## src/rtl/gated_clock_bank.sv

```systemverilog
// Bank of per-channel enabled registers with an activity monitor that drives the
// enable of an external clock-gating cell and stalls writes while the gated domain wakes.
module gated_clock_bank #(
    parameter int unsigned WIDTH       = 8,
    parameter int unsigned CHANNELS    = 4,
    parameter int unsigned IDLE_CYCLES = 8,
    parameter int unsigned WAKE_CYCLES = 2
) (
    input  logic                      clk,
    input  logic                      reset_in,
    input  logic [CHANNELS*WIDTH-1:0] d_in,
    input  logic [CHANNELS-1:0]       enable_in,
    output logic                      ready_out,
    output logic [CHANNELS*WIDTH-1:0] q_out,
    output logic [CHANNELS-1:0]       valid_out,
    output logic                      gate_en_out,
    output logic                      gated_out
);

    localparam int unsigned IDLE_W = $clog2(IDLE_CYCLES + 1);
    localparam int unsigned WAKE_W = $clog2(WAKE_CYCLES + 1);
    localparam logic [IDLE_W-1:0] IDLE_LAST = IDLE_W'(IDLE_CYCLES - 1);
    localparam logic [WAKE_W-1:0] WAKE_LAST = WAKE_W'(WAKE_CYCLES - 1);

    typedef enum logic [1:0] {
        ST_ACTIVE,
        ST_GATED,
        ST_WAKE
    } state_t;

    state_t              state;
    state_t              state_nx;
    logic [IDLE_W-1:0]   idle_cnt;
    logic [IDLE_W-1:0]   idle_nx;
    logic [WAKE_W-1:0]   wake_cnt;
    logic [WAKE_W-1:0]   wake_nx;
    logic                any_req;
    logic [CHANNELS-1:0] accept;

    assign any_req = |enable_in;
    assign accept  = enable_in & {CHANNELS{ready_out}};

    always_comb begin
        state_nx = state;
        idle_nx  = idle_cnt;
        wake_nx  = wake_cnt;
        case (state)
            ST_ACTIVE: begin
                if (any_req) begin
                    idle_nx = '0;
                end else if (idle_cnt == IDLE_LAST) begin
                    state_nx = ST_GATED;
                    idle_nx  = '0;
                end else begin
                    idle_nx = idle_cnt + 1'b1;
                end
            end
            ST_GATED: begin
                if (any_req) begin
                    state_nx = ST_WAKE;
                    wake_nx  = '0;
                end
            end
            ST_WAKE: begin
                // Wake runs to completion even if the request is withdrawn.
                if (wake_cnt == WAKE_LAST) begin
                    state_nx = ST_ACTIVE;
                    idle_nx  = '0;
                    wake_nx  = '0;
                end else begin
                    wake_nx = wake_cnt + 1'b1;
                end
            end
            default: begin
                state_nx = ST_ACTIVE;
                idle_nx  = '0;
                wake_nx  = '0;
            end
        endcase
    end

    always_ff @(posedge clk) begin
        if (reset_in) begin
            state    <= ST_ACTIVE;
            idle_cnt <= '0;
            wake_cnt <= '0;
        end else begin
            state    <= state_nx;
            idle_cnt <= idle_nx;
            wake_cnt <= wake_nx;
        end
    end

    // Status outputs are registered from the next state so the ICG enable never glitches.
    always_ff @(posedge clk) begin
        if (reset_in) begin
            ready_out   <= 1'b1;
            gate_en_out <= 1'b1;
            gated_out   <= 1'b0;
        end else begin
            ready_out   <= (state_nx == ST_ACTIVE);
            gate_en_out <= (state_nx != ST_GATED);
            gated_out   <= (state_nx == ST_GATED);
        end
    end

    always_ff @(posedge clk) begin
        if (reset_in) begin
            q_out     <= '0;
            valid_out <= '0;
        end else begin
            valid_out <= accept;
            for (int unsigned i = 0; i < CHANNELS; i++) begin
                if (accept[i]) begin
                    q_out[i*WIDTH +: WIDTH] <= d_in[i*WIDTH +: WIDTH];
                end
            end
        end
    end

endmodule

```

## config.mk

```make
export PLATFORM = asap7
export DESIGN_NAME = gated_clock_bank
export DESIGN_NICKNAME = d
export VERILOG_FILES = /design/src/rtl/gated_clock_bank.sv
export SDC_FILE = /design/constraint.sdc
export NUM_CORES = 1
export LEC_CHECK = 0
export ABC_CLOCK_PERIOD_IN_PS = 460
export BUFFER_PORTS_ARGS = -buffer_cell BUFx4_ASAP7_75t_R
export CORE_MARGIN = 1
export CORE_UTILIZATION = 25
export CORNER = WC
export CTS_CLUSTER_DIAMETER = 50
export DETAILED_ROUTE_END_ITERATION = 16
export PLACE_DENSITY = 0.59
export SLEW_MARGIN = 20
export SYNTH_ARGS = -nofsm -noshare
export SYNTH_HDL_FRONTEND = slang
export SYNTH_SLANG_ARGS = --single-unit
```

## constraint.sdc

```tcl
# times in ps, capacitances in fF
create_clock -name clk -period 460 [get_ports clk]
set_input_delay 69 -clock clk [delete_from_list [all_inputs] [get_ports clk]]
set_output_delay 69 -clock clk [all_outputs]
set_load 5 [all_outputs]
```

==> summary.txt, run 1 <==
Logic synthesis
  – Syn Inst Count: 241
  – Syn_area_per_cell: 0.121 sq um
  – Flops & latches, synth: 46
  – Sequential fraction of the synthesis area: 0.459
  – Post-synth cell types: 19
  – Cell area after synthesis: 29.2 sq um
  – Ys Warns: 1
  – Syn_nets: 279

Floorplan
  – Die width: 12.8 um
  – Num ports: 77
  – Initial Utilization: 0.258
  – Core Area: 113 sq um
  – Die height: 12.8 um
  – Rows: 39
  – Die area: 164 sq um

Routing
  – Drt first pass iters: 3
  – Initial DRC count: 35
  – Vias/cell: 5.51
  – Post-route ant nets: 0
  – Residual DRC count: 0
  – WL final: 618 um
  – Via count: 1983
  – DR WL/cell: 1.72 um

Clock tree
  – Total CTS buffers: 5
  – CTS Root Cell: BUFx4
  – Clock Latency Late Sink: 83 ps
  – Hold buffer count at cts: 0
  – TritonCTS clock tree: built
  – CTS clk-pin slew, worst paths: 41 ps
  – Clk buf depth: 2
  – PostCTS Resize Cnt: 0
  – Setup repair bufs after CTS: 0
  – Htree depth: 2
  – Sink Count: 46

Placement
  – Hpwl dp: 478 um
  – Pre-CTS WS: 92.2 ps
  – Placed Cells: 352
  – Placed Area: 36.2 sq um
  – Routability Congestion: 0.538
  – Port Buf Inserts: 76

STA
  – Final worst-path cycle share: 0.898
  – Worst slew margin: 0.432
  – RSZ-0062 raised after global routing: false
  – Hold slack: 32.7 ps
  – Fin. Hold Viols: 0
  – Final WS setup: 47.0 ps
  – Slew @ Worst Pin: 182 ps
  – Fin Clk Skew: 6.08 ps
  – Setup_tns: 0 ps
  – Tmin final: 413 ps
  – Max-slew violations: 0
  – FMAX: 2420 MHz
  – Final setup violation count: 0

Pwr
  – Sequential share of power: 0.517
  – Pwr Density: 5190 nW/um^2
  – VDD IR-drop max: 0.00180 V
  – Net Sw Frac: 0.271
  – P_sw: 0.0519 mW
  – Cell Int Power: 0.139 mW
  – Combinational Power Share: 0.219
  – LEAKAGE: 480 nW
  – Clk pwr share: 0.265
  – Total power: 0.192 mW

Final layout
  – FILL cells: 549
  – Sequential cell area: 13.4 sq um
  – Non-Filler Instances: 360
  – Area of the multi-input gates: 10.4 sq um
  – N_diodes: 0
  – Post-Route Utilization: 0.327
  – Area growth syn-to-layout: 26.3%
  – Layout Cell Area excl Fill: 36.9 sq um
  – Share of cells above drive strength 1: 0.493
  – Final net count: 319

GRT
  – First-pass GRT wire length: 961 um
  – Total GRT Usage: 0.0457
  – Pin count of the biggest net entering global routing: 34
  – Gr ovfl total: 0
  – Number of global-route vias before repair: 2025

Setup path
  – Setup crit start kind: flop
  – Max stage delay on crit path: 87 ps
  – Slowest-stage cell, CP: BUFx4
  – Worst setup EP type: output port
  – Crit path max-delay family: buffers and inverters
  – Largest fanout on the critical path: 33
  – CP Data Arrival Time: 344 ps
  – Kind of critical path: flop to output port
  – CP cell instances: INVx2 > BUFx4
  – Crit path buf inv count: 2
  – Req. time, crit path: 391 ps

Hold path
  – Classification of the worst-slack hold path: primary input to flop

Run
  – # Max-Cap Violations: 0

Outcome
  – Status: finished clean
-- per-layer routing --
| layer | share of wire | vias to the layer above | track usage | routed length [um] |
|---|---|---|---|---|
| M5 | 0.044 | 0 | 0.0173 | 27 |
| M7 | 0 | - | 0 | 0 |
| M6 | 0 | 0 | 0 | 0 |
| M4 | 0.11 | 40 | 0.0284 | 69 |
| M3 | 0.41 | 124 | 0.0792 | 255 |
| M1 | - | 841 | - | - |
| M2 | 0.43 | 978 | 0.101 | 265 |
-- placed cells by master (no fill, tap or decap) --
cell,instances
BUFx4,81
DFFHQNx1,46
INVx1,44
OA211x2,36
AO21x1,32
OA21x2,6
AND2x2,5
AND3x1,5
NAND2x1,4
INVx2,3
OR3x1,3
AOI21x1,3
BUFx2,3
OR2x2,2
INVx3,2
OR4x1,1
NOR3x1,1
NOR2x1,1
AND5x1,1
AO221x1,1
AOI211x1,1
BUFx4f,1
-- registers in the layout, summed over array words and instances, names as in the netlist --
register and flops:
gate_en_out 1, q_out 32, ready_out 1, valid_out 4, gated_out 1, state 1, idle_cnt 4, wake_cnt 2
-- power groups by stage --
| stage | sequential, mW | clock, mW | combinational (mW) |
|---|---|---|---|
| detailed placement | 0.103 | 0 | 0.0424 |
| finish | 0.0990 | 0.0507 | 0.0419 |
| CTS | 0.0990 | 0.0524 | 0.0425 |
| global placement | 0.103 | 0 | 0.0422 |
| floorplan | 0.103 | 0 | 0.0299 |
| global route | 0.0991 | 0.0550 | 0.0439 |
-- area by class of cell --
| class | instances | share of cell area |
|---|---|---|
| clock buffer | 6 | 0.0170 |
| multi-input combinational | 102 | 0.282 |
| tap | 78 | 0.0616 |
| clock inverter | 2 | 0.00395 |
| inverter | 47 | 0.0568 |
| sequential | 46 | 0.363 |
| timing repair buffer | 79 | 0.216 |
-- final timing paths --
check / start / end / slack [ps] / depth (start not counted)
worst min register to register: wake_cnt[1]$_SDFFE_PP0P_ / wake_cnt[1]$_SDFFE_PP0P_ / 74 / 1
worst max-delay path: ready_out$_SDFF_PP1_ / ready_out / 47 / 2
worst min-delay path: enable_in[0] / valid_out[0]$_SDFF_PP0_ / 33 / 2
worst max register to register: ready_out$_SDFF_PP1_ / q_out[27]$_SDFFE_PP0P_ / 119 / 4
-- Yosys cell counts --
| library cell | n | area, sq um |
|---|---|---|
| NOR3x1 | 1 | 0.160 |
| BUFx2 | 46 | 3.35 |
| OR2x2 | 2 | 0.175 |
| DFFHQNx1 | 46 | 13.4 |
| AOI21x1 | 3 | 0.350 |
| AND2x2 | 5 | 0.437 |
| OR3x1 | 3 | 0.262 |
| AND3x1 | 5 | 0.437 |
| NAND2x1 | 4 | 0.350 |
| AOI211x1 | 1 | 0.175 |
| OA211x2 | 36 | 4.20 |
| NOR2x1 | 1 | 0.0875 |
| OA21x2 | 6 | 0.612 |
| AO21x1 | 32 | 2.80 |
| OR4x1 | 1 | 0.102 |
| INVx1 | 46 | 2.01 |
| INVx2 | 1 | 0.0583 |
| AND5x1 | 1 | 0.117 |
| AO221x1 | 1 | 0.146 |
-- logic make-up after synthesis --
kind of cell | share of synthesized area
buffers and inverters | 0.185
AO/OA/AOI/OAI | 0.283
flip-flops | 0.459
AND/OR/NAND/NOR | 0.0728
No activity file was read; power rests on OpenSTA's default activity.
==> inputs of run 2 (changes only) <==
--- a/config.mk
+++ b/config.mk
@@ -8,11 +8,11 @@
 export ABC_CLOCK_PERIOD_IN_PS = 460
 export BUFFER_PORTS_ARGS = -buffer_cell BUFx4_ASAP7_75t_R
 export CORE_MARGIN = 1
-export CORE_UTILIZATION = 25
+export CORE_UTILIZATION = 40
 export CORNER = WC
 export CTS_CLUSTER_DIAMETER = 50
 export DETAILED_ROUTE_END_ITERATION = 16
-export PLACE_DENSITY = 0.59
+export PLACE_DENSITY = 0.66
 export SLEW_MARGIN = 20
 export SYNTH_ARGS = -nofsm -noshare
 export SYNTH_HDL_FRONTEND = slang
==> summary.txt, run 2 (synthesis gave the netlist of run 1 again) <==
Setup path
  – R2R Setup Slk: 110 ps
  – Kind of critical path: flop to output port
  – Crit path buf inv count: 2
  – Worst setup EP type: output port
  – Crit path max-delay family: buffers and inverters
  – Req. time, crit path: 391 ps
  – Largest fanout on the critical path: 34
  – Slowest-stage cell, CP: DFFHQNx1
  – Max stage delay on crit path: 92 ps
  – Setup crit start kind: flop
  – CP Data Arrival Time: 352 ps
  – CP cell instances: INVx2 > BUFx4

Placement
  – Port Buf Inserts: 76
  – Hpwl dp: 429 um
  – Routability Congestion: 0.499

Final layout
  – Most frequent cells in the layout: BUFx4 (76), DFFHQNx1 (46), INVx1 (45), OA211x2 (36), AO21x1 (32)
  – Post-Route Utilization: 0.515
  – N_diodes: 0
  – Area of the multi-input gates: 10.4 sq um
  – Share of cells above drive strength 1: 0.486
  – Area growth syn-to-layout: 25.0%
  – Final net count: 318
  – Biggest regs: q_out x32, idle_cnt x4, valid_out x4
  – FILL cells: 380
  – Sequential cell area: 13.4 sq um
  – Reg with most FFs: q_out
  – Max FFs per register: 32
  – Commonest non-fill, non-tap cell in the layout: BUFx4

Routing
  – WL final: 547 um
  – M4 routed WL: 49 um
  – DR WL/cell: 1.60 um
  – Routed length on M2: 221 um
  – Via count: 2000
  – Residual DRC count: 0
  – DR WL M3: 238 um
  – Post-route ant nets: 0
  – Initial DRC count: 34
  – Drt first pass iters: 3
  – Vias/cell: 5.85

STA
  – Worst slew margin: 0.440
  – Fin Clk Skew: 8.06 ps
  – Fin. Hold Viols: 0
  – FMAX: 2380 MHz
  – Final setup violation count: 0
  – Slew @ Worst Pin: 179 ps
  – Max-slew violations: 0
  – Final worst-path cycle share: 0.914
  – RSZ-0062 raised after global routing: false
  – Tmin final: 421 ps
  – Setup_tns: 0 ps

Clock tree
  – Hold buffer count at cts: 0
  – Sink Count: 46
  – Setup repair bufs after CTS: 0
  – Total CTS buffers: 5
  – TritonCTS clock tree: built
  – CTS Root Cell: BUFx2
  – Htree depth: 2
  – CTS clk-pin slew, worst paths: 63 ps
  – Clk buf depth: 2
  – Clock Latency Late Sink: 82 ps
  – PostCTS Resize Cnt: 0

Floorplan
  – Num ports: 77
  – Rows: 31
  – Die width: 10.6 um
  – Die height: 10.6 um
  – Die area: 111 sq um
  – Core Area: 71.0 sq um
  – Initial Utilization: 0.412

Outcome
  – Status: finished clean

Pwr
  – VDD IR-drop max: 0.00154 V
  – Pwr Density: 5380 nW/um^2
  – LEAKAGE: 483 nW

GRT
  – Pin count of the biggest net entering global routing: 35
  – Total GRT Usage: 0.0621
  – Number of global-route vias before repair: 1934
  – First-pass GRT wire length: 885 um
  – Gr ovfl total: 0

Run
  – # Max-Cap Violations: 0

Hold path
  – Classification of the worst-slack hold path: primary input to flop
run 2: power by group:
part           internal [mW]  switching (mW)  total [mW]
clock                 0.0275          0.0285      0.0560
sequential            0.0975         0.00135      0.0990
combinational         0.0219          0.0196      0.0418
total                  0.147          0.0495       0.197
run 2: worst paths after layout:
path | start | to | cells past startpoint
worst max-delay path | ready_out$_SDFF_PP1_ | ready_out | 2
worst min-delay path | enable_in[2] | valid_out[2]$_SDFF_PP0_ | 2
worst max register to register | ready_out$_SDFF_PP1_ | q_out[1]$_SDFFE_PP0P_ | 4
worst min register to register | wake_cnt[1]$_SDFFE_PP0P_ | wake_cnt[1]$_SDFFE_PP0P_ | 1
run 2: final cells by class:
| type | instances | share of cell area |
|---|---|---|
| Sequential cell | 46 | 0.367 |
| Multi-Input combinational cell | 102 | 0.285 |
| Timing Repair Buffer | 78 | 0.218 |
| Inverter | 47 | 0.0570 |
| Tap cell | 62 | 0.0494 |
| Clock buffer | 7 | 0.0239 |
run 2: worst reg2reg max path, stage delays in order (launching register included):
cell and delay (ps):
DFFHQNx1 92, INVx2 84, BUFx2 83, AO21x1 32, OA211x2 37
run 2: layer usage:
metal | part of all wire | track usage | vias to the layer above
M2 | 0.40 | 0.130 | 1003
M1 | - | - | 838
M5 | 0.068 | 0.0293 | 0
M6 | 0 | 0 | 0
M7 | 0 | 0 | -
M3 | 0.44 | 0.118 | 110
M4 | 0.090 | 0.0274 | 49
run 2: through the flow:
step / area, sq um / setup WS [ps] / instances / hold slack [ps] / total power, mW
after floorplan: 29.2 / 146 / 241 / 72.7 / 0.132
after global placement: 35.7 / 98.2 / 335 / 74.7 / 0.145
after detailed placement: 35.7 / 94.9 / 335 / 77.7 / 0.145
after CTS: 36.6 / 35.3 / 342 / 25.1 / 0.198
after global routing: 36.6 / 13.8 / 342 / 20.6 / 0.202
final: 36.6 / 39.5 / 342 / 27.7 / 0.197
==> inputs of run 3 (changes only) <==
--- a/config.mk
+++ b/config.mk
@@ -5,14 +5,14 @@
 export SDC_FILE = /design/constraint.sdc
 export NUM_CORES = 1
 export LEC_CHECK = 0
-export ABC_CLOCK_PERIOD_IN_PS = 460
+export ABC_CLOCK_PERIOD_IN_PS = 360
 export BUFFER_PORTS_ARGS = -buffer_cell BUFx4_ASAP7_75t_R
 export CORE_MARGIN = 1
 export CORE_UTILIZATION = 40
 export CORNER = WC
 export CTS_CLUSTER_DIAMETER = 50
 export DETAILED_ROUTE_END_ITERATION = 16
-export PLACE_DENSITY = 0.66
+export PLACE_DENSITY = 0.69
 export SLEW_MARGIN = 20
 export SYNTH_ARGS = -nofsm -noshare
 export SYNTH_HDL_FRONTEND = slang
==> constraint.sdc (replaced) <==
# times in ps, capacitances in fF
create_clock -name clk -period 360 [get_ports clk]
set_input_delay 72 -clock clk [delete_from_list [all_inputs] [get_ports clk]]
set_output_delay 72 -clock clk [all_outputs]
set_load 5 [all_outputs]
==> summary.txt, run 3 (synthesis gave the netlist of run 1 again) <==
Outcome
  – Status: finished clean

STA
  – RSZ-0062 raised after global routing: false
  – Final setup violation count: 0
  – FMAX: 2880 MHz
  – Slew @ Worst Pin: 90.2 ps
  – Setup_tns: 0 ps
  – Fin Clk Skew: 8.16 ps
  – Worst slew margin: 0.718
  – Fin. Hold Viols: 0
  – Final worst-path cycle share: 0.966
  – Max-slew violations: 0
  – Tmin final: 348 ps

Pwr
  – VDD IR-drop max: 0.00157 V
  – Combinational Power Share: 0.222
  – Clk pwr share: 0.259
  – Sequential share of power: 0.519
  – LEAKAGE: 492 nW
  – Net Sw Frac: 0.262
  – Pwr Density: 6560 nW/um^2
  – Cell Int Power: 0.179 mW
  – P_sw: 0.0638 mW

Setup path
  – CP cell instances: INVx2 > BUFx6f > BUFx4f
  – Max stage delay on crit path: 91 ps
  – Kind of critical path: flop to output port
  – Worst setup EP type: output port
  – Largest fanout on the critical path: 23
  – Slowest-stage cell, CP: DFFHQNx1
  – Setup crit start kind: flop
  – CP Data Arrival Time: 276 ps
  – Req. time, crit path: 288 ps

GRT
  – Number of global-route vias before repair: 2019
  – Total GRT Usage: 0.0600
  – Pin count of the biggest net entering global routing: 29
  – First-pass GRT wire length: 865 um
  – Gr ovfl total: 0

Clock tree
  – CTS Root Cell: BUFx2
  – CTS clk-pin slew, worst paths: 63 ps
  – Clk buf depth: 2
  – Sink Count: 46
  – Htree depth: 2
  – Clock Latency Late Sink: 82 ps
  – TritonCTS clock tree: built
  – Total CTS buffers: 5

Routing
  – Initial DRC count: 106
  – DR WL M3: 245 um
  – Residual DRC count: 0
  – WL final: 549 um
  – Post-route ant nets: 0
  – Vias/cell: 5.99
  – Drt first pass iters: 2
  – DR WL/cell: 1.56 um
  – M4 routed WL: 51 um
  – Routed length on M2: 214 um
  – Via count: 2103

Final layout
  – FILL cells: 373
  – Commonest non-fill, non-tap cell in the layout: BUFx4
  – Area growth syn-to-layout: 26.9%
  – Max FFs per register: 32
  – N_diodes: 0
  – Post-Route Utilization: 0.523
  – Biggest regs: q_out x32, idle_cnt x4, valid_out x4
  – Final net count: 326
  – Share of cells above drive strength 1: 0.502
  – Most frequent cells in the layout: BUFx4 (75), DFFHQNx1 (46), INVx1 (45), OA211x2 (36), AO21x1 (32)
  – Reg with most FFs: q_out

Floorplan
  – Initial Utilization: 0.412
  – Die width: 10.6 um
  – Num ports: 77
  – Die area: 111 sq um
  – Core Area: 71.0 sq um
  – Rows: 31
  – Die height: 10.6 um

Placement
  – Port Buf Inserts: 76
  – Routability Congestion: 0.496
  – Hpwl dp: 416 um

Run
  – # Max-Cap Violations: 0

Hold path
  – Classification of the worst-slack hold path: primary input to flop
[run 3: cell count changes in the layout (fill, tap and decap cells not counted), sizes merged]
cell	delta
BUF	+9
[run 3: what timing repair did]
action | CTS | global route
resized for setup | 1 | 0
hold endpoints to repair | 0 | 0
hold buffers | 0 | 0
endpoints found under the setup margin | 1 | 1
gates cloned | 0 | 0
setup buffers | 0 | 1
[run 3: layer usage]
metal,track usage,vias to the layer above,share of wire
M7,0,-,0
M6,0,0,0
M5,0.0296,0,0.067
M4,0.0256,52,0.093
M3,0.113,125,0.45
M2,0.126,1071,0.39
M1,-,855,-
[run 3: stage by stage]
step	power, mW	setup WS [ps]	std cells	cell area [sq um]	hold slack [ps]
3_3_place_gp	0.185	16.3	342	36.3	74.5
3_5_place_dp	0.185	13.2	342	36.3	76.0
6_report	0.244	12.3	351	37.1	34.5
5_1_grt	0.249	0.888	351	37.1	28.6
4_1_cts	0.245	1.66	350	37.0	33.0
2_1_floorplan	0.169	46.1	241	29.2	72.7
[run 3: power by group through the flow]
stage / registers (mW) / clock network, mW / logic [mW]
floorplan: 0.131 / 0 / 0.0381
global placement: 0.131 / 0 / 0.0540
detailed placement: 0.131 / 0 / 0.0542
CTS: 0.126 / 0.0638 / 0.0543
global route: 0.127 / 0.0665 / 0.0561
finish: 0.126 / 0.0632 / 0.0540
[run 3: critical path: cells and delay by family, from the launching register on]
| kind | cells | cell delay (ps) |
|---|---|---|
| buffers and inverters | 3 | 101 |
| DFF | 1 | 91 |
[run 3: path summary, 6_finish.rpt]
check,start,endpoint,slack [ps],cells past startpoint
worst max register to register,state[1]$_SDFF_PP0_,idle_cnt[2]$_SDFFE_PP0P_,53,4
worst max-delay path,ready_out$_SDFF_PP1_,ready_out,12,3
worst min-delay path,reset_in,wake_cnt[1]$_SDFFE_PP0P_,34,3
worst min register to register,wake_cnt[1]$_SDFFE_PP0P_,wake_cnt[1]$_SDFFE_PP0P_,74,1
[run 3: final cells by class]
cell class | count | area [sq um] | share of cell area
Sequential cell | 46 | 13.4 | 0.361
Multi-Input combinational cell | 102 | 10.4 | 0.281
Timing Repair Buffer | 86 | 8.63 | 0.233
Inverter | 47 | 2.08 | 0.0562
Clock buffer | 8 | 0.758 | 0.0204
Tap cell | 62 | 1.81 | 0.0487
